File: config.mk
export PLATFORM = asap7
export DESIGN_NAME = rdm_byte_srv
export DESIGN_NICKNAME = d
export VERILOG_FILES = /design/src/rtl/rdm_pkg.sv /design/src/rtl/rdm_ring.sv /design/src/rtl/rdm_byte_srv.sv
export SDC_FILE = /design/constraint.sdc
export NUM_CORES = 1
export LEC_CHECK = 0
export BUFFER_PORTS_ARGS = -buffer_cell BUFx2_ASAP7_75t_R
export CORE_MARGIN = 1
export CORE_UTILIZATION = 55
export CORNER = BC
export DETAILED_ROUTE_END_ITERATION = 7
export GPL_TIMING_DRIVEN = 1
export PLACE_DENSITY_LB_ADDON = 0.1
export SYNTH_ARGS = -nofsm -noshare
export SYNTH_HDL_FRONTEND = slang
export SYNTH_HIERARCHICAL = 1
export SYNTH_MINIMUM_KEEP_SIZE = 0
export SYNTH_SLANG_ARGS = --single-unit
File: constraint.sdc
# times in ps, capacitances in fF
create_clock -name clk -period 260 [get_ports clk]
set_input_delay 39 -clock clk [delete_from_list [all_inputs] [get_ports clk]]
set_output_delay 39 -clock clk [all_outputs]
set_load 5 [all_outputs]
File: src/rtl/rdm_pkg.sv
// Shared definitions for the rdm_req/rdm8 random-byte interface,
// imported by the byte server and by the cmp-side consumers.
package rdm_pkg;

    localparam int RDM_WORD_W = 64;
    localparam int RDM_BYTE_W = 8;

    typedef enum logic {
        PRIME = 1'b0,
        SERVE = 1'b1
    } rdm_srv_st_e;

endpackage

File: src/rtl/rdm_ring.sv
// Byte ring for the random-byte server: one 64-bit word written per cycle,
// one byte read combinationally. The storage is intentionally not reset.
module rdm_ring
    import rdm_pkg::*;
#(
    parameter int DEPTH_W = 4
) (
    input  logic                            clk,
    input  logic                            we_i,
    input  logic [$clog2(DEPTH_W)-1:0]      wr_ptr_i,
    input  logic [RDM_WORD_W-1:0]           wdata_i,
    input  logic [$clog2(DEPTH_W*8)-1:0]    rd_ptr_i,
    output logic [RDM_BYTE_W-1:0]           rdata_o
);

    localparam int CAP = DEPTH_W * 8;
    localparam int BPW = RDM_WORD_W / RDM_BYTE_W;

    logic [RDM_BYTE_W-1:0] mem_q [CAP];

    // Byte k of the word lands in slot wr_ptr*8+k, so word_in[7:0] is served first.
    always_ff @(posedge clk) begin
        if (we_i) begin
            for (int k = 0; k < BPW; k++) begin
                mem_q[{wr_ptr_i, 3'(k)}] <= wdata_i[RDM_BYTE_W*k +: RDM_BYTE_W];
            end
        end
    end

    assign rdata_o = mem_q[rd_ptr_i];

endmodule

File: src/rtl/rdm_byte_srv.sv
// Random-byte server: buffers 64-bit PRNG words and serves one byte per
// rdm_req with zero latency. Optional counters under RDM_SRV_STATS_EN.
//
//  state | meaning
//  PRIME | filling after reset/flush/underflow; rdm_ready low (requests still served if level>0)
//  SERVE | primed; rdm_ready high until underflow or flush
module rdm_byte_srv
    import rdm_pkg::*;
#(
    parameter int DEPTH_W = 4,
    parameter int PRIME_B = 16
) (
    input  logic                            clk,
    input  logic                            rst_n,
    input  logic                            flush,
    input  logic [RDM_WORD_W-1:0]           word_in,
    input  logic                            word_valid,
    output logic                            word_ready,
    input  logic                            rdm_req,
    output logic [RDM_BYTE_W-1:0]           rdm8,
    output logic                            rdm_ready,
    output logic [$clog2(DEPTH_W*8):0]      level,
    output logic                            underflow
`ifdef RDM_SRV_STATS_EN
    ,
    output logic [31:0]                     stat_bytes,
    output logic [15:0]                     stat_stall
`endif
);

    localparam int CAP   = DEPTH_W * 8;
    localparam int LVL_W = $clog2(CAP) + 1;
    localparam int RP_W  = $clog2(CAP);
    localparam int WP_W  = $clog2(DEPTH_W);
    localparam logic [LVL_W-1:0] WR_LIMIT  = LVL_W'(CAP - 8);
    localparam logic [LVL_W-1:0] PRIME_LVL = LVL_W'(PRIME_B);

    rdm_srv_st_e             state_q, state_d;
    logic [LVL_W-1:0]        level_q, level_d;
    logic [RP_W-1:0]         rd_ptr_q, rd_ptr_d;
    logic [WP_W-1:0]         wr_ptr_q, wr_ptr_d;
    logic                    uflow_q, uflow_d;
    logic                    empty, push, pop, uf_evt;
    logic [RDM_BYTE_W-1:0]   head;

    // word_ready depends only on registered level and flush, never on rdm_req.
    assign empty      = (level_q == '0);
    assign word_ready = (level_q <= WR_LIMIT) && !flush;
    assign push       = word_valid && word_ready;
    assign pop        = rdm_req && !empty && !flush;
    assign uf_evt     = rdm_req && empty && !flush;

    rdm_ring #(.DEPTH_W(DEPTH_W)) u_ring (
        .clk      (clk),
        .we_i     (push),
        .wr_ptr_i (wr_ptr_q),
        .wdata_i  (word_in),
        .rd_ptr_i (rd_ptr_q),
        .rdata_o  (head)
    );

    always_comb begin
        level_d  = level_q;
        rd_ptr_d = rd_ptr_q;
        wr_ptr_d = wr_ptr_q;
        uflow_d  = uflow_q;
        if (flush) begin
            level_d  = '0;
            rd_ptr_d = '0;
            wr_ptr_d = '0;
            uflow_d  = 1'b0;
        end else begin
            if (push) begin
                level_d  = level_d + LVL_W'(8);
                wr_ptr_d = wr_ptr_q + WP_W'(1);
            end
            if (pop) begin
                level_d  = level_d - LVL_W'(1);
                rd_ptr_d = rd_ptr_q + RP_W'(1);
            end
            if (uf_evt) begin
                uflow_d = 1'b1;
            end
        end
    end

    always_ff @(posedge clk or negedge rst_n) begin
        if (!rst_n) begin
            level_q  <= '0;
            rd_ptr_q <= '0;
            wr_ptr_q <= '0;
            uflow_q  <= 1'b0;
        end else begin
            level_q  <= level_d;
            rd_ptr_q <= rd_ptr_d;
            wr_ptr_q <= wr_ptr_d;
            uflow_q  <= uflow_d;
        end
    end

    always_ff @(posedge clk or negedge rst_n) begin
        if (!rst_n) begin
            state_q <= PRIME;
        end else begin
            state_q <= state_d;
        end
    end

    // Entry uses the next-cycle level so rdm_ready rises together with the priming byte count.
    always_comb begin
        state_d = state_q;
        case (state_q)
            PRIME: if (!flush && !uf_evt && level_d >= PRIME_LVL) state_d = SERVE;
            SERVE: if (flush || uf_evt) state_d = PRIME;
        endcase
    end

    always_comb begin
        rdm_ready = (state_q == SERVE);
    end

    assign rdm8      = empty ? '0 : head;
    assign level     = level_q;
    assign underflow = uflow_q;

`ifdef RDM_SRV_STATS_EN
    logic [31:0] sbytes_q;
    logic [15:0] sstall_q;

    always_ff @(posedge clk or negedge rst_n) begin
        if (!rst_n) begin
            sbytes_q <= '0;
            sstall_q <= '0;
        end else if (flush) begin
            sbytes_q <= '0;
            sstall_q <= '0;
        end else begin
            if (pop && sbytes_q != '1) sbytes_q <= sbytes_q + 32'd1;
            if (word_valid && !word_ready && sstall_q != '1) sstall_q <= sstall_q + 16'd1;
        end
    end

    assign stat_bytes = sbytes_q;
    assign stat_stall = sstall_q;
`endif

endmodule
==> results of run 1 <==
## final cells by class
class	count	area, um^2	area share (%)
multi-input cells	911	86.7	40.5
repair buffers	317	28.2	13.2
clock buffers	52	7.23	3.38
well taps	132	3.85	1.80
repair inverters	3	0.292	0.136
flip-flops and latches	271	80.3	37.5
clock inverters	2	0.146	0.0681
tie cells	15	0.656	0.306
inverters	151	6.78	3.17
## what timing repair did
item | 4_1_cts | 5_1_grt
hold buffers | 137 | 9
gates cloned | 14 | 0
pin swaps | 19 | 3
setup endpoints to repair | 8 | 8
resized for setup | 55 | 1
setup buffers | 9 | 0
endpoints found under the hold margin | 277 | 17
## flip-flops by register name (all words and copies together), names as in the netlist
register      flops
level             6
rd_ptr_q          5
u_ring/mem_q    256
underflow         1
wr_ptr_q          2
rdm_ready         1
## metrics by stage
| step | utilization, % | area [um^2] | std cells |
|---|---|---|---|
| after floorplan | - | 182 | 1451 |
| after global placement | 59.5 | 192 | 1631 |
| after detailed placement | 59.5 | 192 | 1631 |
| after CTS | 66.2 | 213 | 1845 |
| after global routing | 66.4 | 214 | 1854 |
| final | 66.4 | 214 | 1854 |
## worst min-delay path by stage
| stage | end | slack (ps) | depth (start not counted) |
|---|---|---|---|
| floorplan | level[0]$_DFF_PN0_ | 22 | 0 |
| global placement | underflow$_DFFE_PN0P_ | 40 | 1 |
| detailed placement | underflow$_DFFE_PN0P_ | 40 | 1 |
| CTS | level[5]$_DFF_PN0_ | 0.2 | 4 |
| global route | u_ring/mem_q[24][1]$_DFFE_PP_ | 0.06 | 4 |
| finish | u_ring/mem_q[1][0]$_DFFE_PP_ | 4 | 4 |
## cell usage after synthesis, types with 2 or more instances
master	n
DFFASRHQNx1_ASAP7_75t_R	15
OR2x2_ASAP7_75t_R	2
XNOR2x2_ASAP7_75t_R	6
OR3x1_ASAP7_75t_R	36
OR5x1_ASAP7_75t_R	2
AOI21x1_ASAP7_75t_R	3
INVx1_ASAP7_75t_R	147
AO21x1_ASAP7_75t_R	259
BUFx6f_ASAP7_75t_R	6
DFFHQNx1_ASAP7_75t_R	256
NAND2x1_ASAP7_75t_R	130
BUFx4f_ASAP7_75t_R	3
BUFx3_ASAP7_75t_R	11
AND3x1_ASAP7_75t_R	9
OA21x2_ASAP7_75t_R	4
OAI21x1_ASAP7_75t_R	3
INVx2_ASAP7_75t_R	4
AO31x2_ASAP7_75t_R	2
BUFx2_ASAP7_75t_R	83
AO33x2_ASAP7_75t_R	8
OR4x1_ASAP7_75t_R	17
AND2x2_ASAP7_75t_R	20
AO221x1_ASAP7_75t_R	9
NOR2x1_ASAP7_75t_R	264
OA211x2_ASAP7_75t_R	130
## routing by layer
| metal | global-route usage (%) | vias up |
|---|---|---|
| M1 | - | 5272 |
| M4 | 2.38 | 120 |
| M2 | 31.1 | 7256 |
| M6 | 0 | 0 |
| M3 | 26.1 | 770 |
| M7 | 0 | - |
| M5 | 2.57 | 0 |
## kinds of logic (layout without fill, tap and decap cells)
kind of cell	Yosys count	count (layout)	share of synthesized area, %
xor gates and xnor gates	7	7	0.627
other	1	15	0.0241
buffers and inverters	254	525	8.21
DFF	271	271	44.3
and+or+nand+nor	485	485	23.7
AOI/OAI and AO/OA	419	419	23.2
## placed cells by master (no fill, tap or decap), drive strengths merged
master,n
BUF,369
NOR2,264
AO21,259
DFFHQN,256
INV,156
OA211,130
NAND2,130
OR3,36
AND2,21
OR4,17
DFFASRHQN,15
TIEHI,15
AND3,10
AO221,9
AO33,8
XNOR2,7
OA21,4
AOI21,3
OAI21,3
OR2,2
AO31,2
OR5,2
AND5,1
NAND3,1
AOI211,1
AND4,1
## worst max-delay path, stage by stage (launching register included)
cell	delay, ps
DFFASRHQNx1_ASAP7_75t_R	45
BUFx6f_ASAP7_75t_R	22
INVx8_ASAP7_75t_R	13
BUFx12f_ASAP7_75t_R	17
NAND2x2_ASAP7_75t_R	6
OA211x2_ASAP7_75t_R	29
OR3x1_ASAP7_75t_R	21
AO33x2_ASAP7_75t_R	29
AO221x1_ASAP7_75t_R	22
AND2x2_ASAP7_75t_R	18
BUFx6f_ASAP7_75t_R	15
## power breakdown
part	internal, uW	switching (uW)	leakage [uW]
clock network	680	559	0.00604
logic	1160	942	0.0941
registers	2370	387	0.0389
total	4210	1890	0.139
==> results.rst, run 1 <==
.. list-table::
   :header-rows: 1

   * - Metric
     - Value
   * - Die Outline Area
     - 406 um^2
   * - Slew at the pin with the worst max-slew slack
     - 105 ps
   * - Number of nets in the layout
     - 1770
   * - Portion of the clock cycle consumed by the worst path in the final layout
     - 137%
   * - Clock tree from TritonCTS
     - done
   * - Setup repair after global routing missed its margin
     - yes
   * - Worst Path Class, Setup
     - reg2out
   * - First-pass GRT wire length
     - 6600 um
   * - Most used flip-flop cell after synthesis
     - DFFHQNx1_ASAP7_75t_R
   * - Reg2reg start
     - level[0]$_DFF_PN0_
   * - Final max-slew violation count
     - 0
   * - Via count
     - 13400
   * - Worst hold start
     - word_in[8]
   * - Share of synthesized area occupied by flip-flops and latches
     - 44.3%
   * - Drt initial violations
     - 423
   * - Worst path required time
     - 221 ps
   * - Synthesized area
     - 181 um^2
   * - Setup Skew
     - 5.91 ps
   * - Layout cell share with drive strength beyond 1
     - 32.5%
   * - Max FO, Critical Path
     - 7
   * - Number of top-level design ports
     - 86
   * - Wire length reported by the detailed router
     - 4370 um
   * - Core region area
     - 322 um^2
   * - Pin count of the biggest net entering global routing
     - 45
   * - Antenna cells
     - 0
   * - Number of buffers on the longest clock path
     - 3
   * - Max-capacitance violation count
     - 0
   * - Drt first pass iters
     - 5
   * - Die boundary height
     - 20.2 um
   * - Cell chosen for the clock root
     - BUFx4_ASAP7_75t_R
   * - Horiz. Die Dim
     - 20.2 um
   * - # fillers
     - 1684
   * - Uppermost routed layer
     - M5
   * - Result of the run
     - complete, but fails checks
   * - Worst relative slew slack
     - 67.3%
   * - Routed Antenna Nets
     - 0
   * - Nature of the critical path endpoint
     - primary output
   * - Number of different library cells in the post-synthesis netlist
     - 33
   * - Crit path setup slack, layout
     - -97.4 ps
   * - Total routing resource utilization after global routing
     - 12.8%
   * - Worst hold slack
     - 4.38 ps
   * - Syn Area/Cell
     - 0.126 um^2
   * - Area leader, netlist
     - DFFHQNx1_ASAP7_75t_R
   * - Crit start category
     - register
   * - Cells after synthesis
     - 1437
   * - H-tree levels
     - 1
   * - Number of cells on the worst reg-to-reg path
     - 7
   * - Crit path DAT
     - 318 ps
   * - Minimum period implied by the final worst setup slack
     - 357 ps
   * - Violated checks
     - negative setup slack
   * - Synth-to-Final Area Change
     - 18.1%
   * - Residual DRC
     - 0
   * - Gpl congestion
     - 0.602
   * - Final setup violation count
     - 8
   * - M3 WL
     - 2100 um
   * - Fraction of registers with async set/reset
     - 5.54%
   * - Count of input and output buffers
     - 85
   * - Clock-pin slew on the worst setup and hold paths
     - 12 ps
   * - Avg Vias per Cell
     - 7.24
   * - Number of sinks on the clock net
     - 271
   * - Worst setup slack for register-to-register paths
     - 17 ps
   * - Detailed placer's ending HPWL
     - 3000 um
   * - Reg2Reg Capture Point
     - u_ring/mem_q[13][0]$_DFFE_PP_
   * - Placement-stage worst setup slack
     - -20.6 ps
   * - Later-pin clock latency in the skew report
     - 76 ps
   * - Total leakage power
     - 0.139 uW
   * - PD cells
     - 28500 mW/mm^2
   * - Gr ovfl total
     - 0
   * - Proportion of netlist area held by the largest area contributor
     - 41.2%
   * - Number of clock buffers inserted by TritonCTS
     - 31
   * - Setup Total Neg Slack
     - -767 ps
   * - Largest cells by area after synthesis
     - DFFHQNx1_ASAP7_75t_R 41%, NOR2x1_ASAP7_75t_R 13%, AO21x1_ASAP7_75t_R 12%
   * - Vias in the first global route
     - 12000
   * - Launch point of the critical path
     - rd_ptr_q[1]$_DFFE_PN0P_
   * - Initial Utilization
     - 56.3%
   * - End of the critical path
     - rdm8[0]
   * - Post-layout power
     - 6100 uW
   * - Path class of the lowest-slack min-delay path
     - in2reg
   * - Warning count from the yosys run
     - 33
   * - Worst vdd rail ir drop
     - 6450 uV
   * - M4 routed WL
     - 439 um
   * - Maximum clock frequency
     - 2800 MHz
   * - FF+latch count, synth
     - 271
   * - Number of hold violations in the final report
     - 0
   * - Floorplan row count
     - 66
   * - Avg WL per Cell
     - 2.35 um
   * - Wire length on M2
     - 1710 um
Power figures use the tool's default switching activity.
==> run 2, diff against run 1 <==
CORE_ASPECT_RATIO = 0.5   (was not set)
==> run 2 against run 1 <==
The flow finishes with violations (negative hold slack, negative setup slack). Setup slack better by 9.9 ps. Design area is 3.1% lower. Count of clock-buffer cells in the layout is 31 lower. Total power is 0.94% lower. Combinational power hardly changed. Global-route usage hardly changed. Final cell count is 6.3% lower. Critical endpoint is now rdm8[5].
==> results.rst, run 2 (synthesis gave the netlist of run 1 again) <==
.. list-table::
   :header-rows: 1

   * - Metric
     - Value
   * - Vias in the first global route
     - 11800 (-1.9%)
   * - Register ranked first by flip-flop count
     - u_ring/mem_q
   * - Setup Total Neg Slack
     - -684 ps (+83.0 ps)
   * - Number of cells on the worst reg-to-reg path
     - 7 (unchanged)
   * - Most frequent cells in the layout
     - 264 x NOR2x1_ASAP7_75t_R, 259 x AO21x1_ASAP7_75t_R, 256 x DFFHQNx1_ASAP7_75t_R
   * - Worst hold start
     - word_in[13]
   * - Reg2Reg Capture Point
     - u_ring/mem_q[30][6]$_DFFE_PP_
   * - Layout cell share with drive strength beyond 1
     - 28.4% (-4.1 points)
   * - Max-capacitance violation count
     - 0 (unchanged)
   * - Setup repair after global routing missed its margin
     - yes
   * - Number of instances in the placed design
     - 1617 (-0.86%)
   * - Worst hold slack
     - -1.97 ps (-6.35 ps)
   * - Clock-pin slew on the worst setup and hold paths
     - 23 ps (+11 ps)
   * - Worst path required time
     - 221 ps (about the same)
   * - Pin count of the biggest net entering global routing
     - 35 (-22%)
   * - Avg WL per Cell
     - 2.63 um (+12%)
   * - Residual DRC
     - 0 (unchanged)
   * - Floorplan row count
     - 47 (-29%)
   * - Drt first pass iters
     - 4 (-1)
   * - Final setup violation count
     - 8 (unchanged)
   * - Cell chosen for the clock root
     - BUFx8_ASAP7_75t_R
   * - Slew at the pin with the worst max-slew slack
     - 76.1 ps (-28.6 ps)
   * - Minimum period implied by the final worst setup slack
     - 348 ps (-9.88 ps)
   * - # fillers
     - 1769 (+5.0%)
   * - Detailed placer's ending HPWL
     - 3230 um (+7.8%)
   * - Number of buffers on the longest clock path
     - 3 (unchanged)
   * - Setup Skew
     - 5.98 ps (+0.0676 ps)
   * - Avg Vias per Cell
     - 7.82 (+8.1%)
   * - Nature of the critical path endpoint
     - primary output
   * - Number of nets in the layout
     - 1681 (-5.0%)
   * - Horiz. Die Dim
     - 27.7 um (+37%)
   * - Count of input and output buffers
     - 85 (unchanged)
   * - Worst Path Class, Setup
     - reg2out
   * - Final Core Density
     - 63.8% (-2.7 points)
   * - Max FFs per register
     - 256 (unchanged)
   * - Later-pin clock latency in the skew report
     - 65 ps (-11 ps)
   * - Die boundary height
     - 14.8 um (-26%)
   * - Hold Path Cell Cnt
     - 3 (-1)
   * - Maximum clock frequency
     - 2880 MHz (+2.8%)
   * - Antenna cells
     - 0 (unchanged)
   * - Violated checks
     - negative hold slack, negative setup slack
   * - Number of top-level design ports
     - 86 (unchanged)
   * - Crit start category
     - register
   * - Die Outline Area
     - 411 um^2 (+1.1%)
   * - H-tree levels
     - 1 (unchanged)
   * - Clock tree from TritonCTS
     - done
   * - Worst vdd rail ir drop
     - 7550 uV (+17%)
   * - Worst setup slack for register-to-register paths
     - 17 ps (about the same)
   * - Number of clock buffers inserted by TritonCTS
     - 14 (-55%)
   * - Crit path DAT
     - 309 ps (-10 ps)
   * - Combined flip-flop and latch cell area
     - 80.3 um^2 (unchanged)
   * - Initial Utilization
     - 55.7% (-0.54 points)
   * - Worst relative slew slack
     - 76.2% (+9.0 points)
   * - Reg2reg start
     - level[2]$_DFF_PN0_
   * - Most common library cell in the layout ignoring fill and taps
     - NOR2x1_ASAP7_75t_R
   * - Gr ovfl total
     - 0 (unchanged)
   * - Via count
     - 13600 (+1.3%)
   * - Number of cells in the finished layout apart from fillers
     - 1738 (-6.3%)
   * - Total routing resource utilization after global routing
     - 12.8% (about the same)
   * - Max FO, Critical Path
     - 7 (unchanged)
   * - Gpl congestion
     - 0.624 (+3.7%)
   * - Path class of the lowest-slack min-delay path
     - in2reg
   * - Total area of multi-input combinational cells
     - 86.8 um^2 (about the same)
   * - Drt initial violations
     - 481 (+14%)
   * - Final max-slew violation count
     - 0 (unchanged)
   * - Synth-to-Final Area Change
     - 14.4%
   * - Core region area
     - 325 um^2 (+0.97%)
   * - Number of sinks on the clock net
     - 271 (unchanged)
   * - Result of the run
     - complete, but fails checks
   * - Routed Antenna Nets
     - 0 (unchanged)
   * - Portion of the clock cycle consumed by the worst path in the final layout
     - 134% (-3.8 points)
   * - Total leakage power
     - 0.136 uW (-2.1%)
   * - Wire length reported by the detailed router
     - 4570 um (+4.8%)
   * - Number of hold violations in the final report
     - 8 (+8)
   * - First-pass GRT wire length
     - 6630 um (+0.38%)
   * - Sink of the worst hold path
     - u_ring/mem_q[9][5]$_DFFE_PP_
   * - PD cells
     - 29100 mW/mm^2 (+2.2%)
   * - Crit path setup slack, layout
     - -87.6 ps (+9.88 ps)
-- run 2: critical path, cell delays in order, from the launching register on --
cell and delay (ps):
DFFASRHQNx1_ASAP7_75t_R 49, BUFx6f_ASAP7_75t_R 20, INVx8_ASAP7_75t_R 11, BUFx12f_ASAP7_75t_R 17, NAND2x2_ASAP7_75t_R 6, OA211x2_ASAP7_75t_R 29, OR3x1_ASAP7_75t_R 21, AO33x2_ASAP7_75t_R 29
AO221x1_ASAP7_75t_R 24, AND2x2_ASAP7_75t_R 17, BUFx6f_ASAP7_75t_R 14
-- run 2: power breakdown --
group / switching [uW] / internal, uW / total (uW)
logic: 960 / 1140 / 2100
registers: 405 / 2360 / 2770
clock network: 556 / 610 / 1170
total: 1920 / 4120 / 6040
-- run 2: routing by layer --
metal | share of wire (%) | up-vias | track usage, % | routed length (um)
M7 | 0 | - | 0 | 0
M6 | 0.022 | 0 | 0 | 1
M5 | 2.3 | 4 | 1.86 | 103
M4 | 17 | 115 | 5.49 | 761
M3 | 41 | 1018 | 21.5 | 1870
M2 | 40 | 7379 | 34.2 | 1840
M1 | - | 5081 | - | -
-- run 2: stage by stage --
stage                     instance area [um^2]  worst slack [ps]  power, uW
after CTS                                  206             -86.7       5990
after floorplan                            182             0.904       4360
after global routing                       208             -95.6       6170
after detailed placement                   191             -22.3       4710
after global placement                     191             -22.7       4700
final                                      208             -87.6       6040
-- run 2: how the worst max path moves through the flow --
| stage | slack, ps | end | from | cells after the start |
|---|---|---|---|---|
| 2_1_floorplan | 0.9 | rdm8[0] | rd_ptr_q[1]$_DFFE_PN0P_ | 9 |
| 3_3_place_gp | -23 | rdm8[5] | rd_ptr_q[1]$_DFFE_PN0P_ | 9 |
| 6_report | -88 | rdm8[5] | rd_ptr_q[1]$_DFFE_PN0P_ | 10 |
| 4_1_cts | -87 | rdm8[5] | rd_ptr_q[1]$_DFFE_PN0P_ | 10 |
| 3_5_place_dp | -22 | rdm8[5] | rd_ptr_q[1]$_DFFE_PN0P_ | 9 |
| 5_1_grt | -96 | rdm8[5] | rd_ptr_q[1]$_DFFE_PN0P_ | 10 |
-- run 2: cell type report --
type                    count  area share, %
clock buffers              21           2.71
tie cells                  15          0.316
clock inverters             3          0.218
multi-input cells         911           41.8
inverters                 151           3.27
well taps                 118           1.66
repair inverters            3          0.155
repair buffers            245           11.2
flip-flops and latches    271           38.7
-- run 2: timing repair --
| action | CTS | global route |
|---|---|---|
| resized for setup | 50 | 13 |
| pin swaps | 19 | 21 |
| endpoints found under the setup margin | 8 | 8 |
| hold buffers | 69 | 3 |
| cloned | 12 | 6 |
| endpoints found under the hold margin | 274 | 7 |
| setup buffers | 2 | 5 |
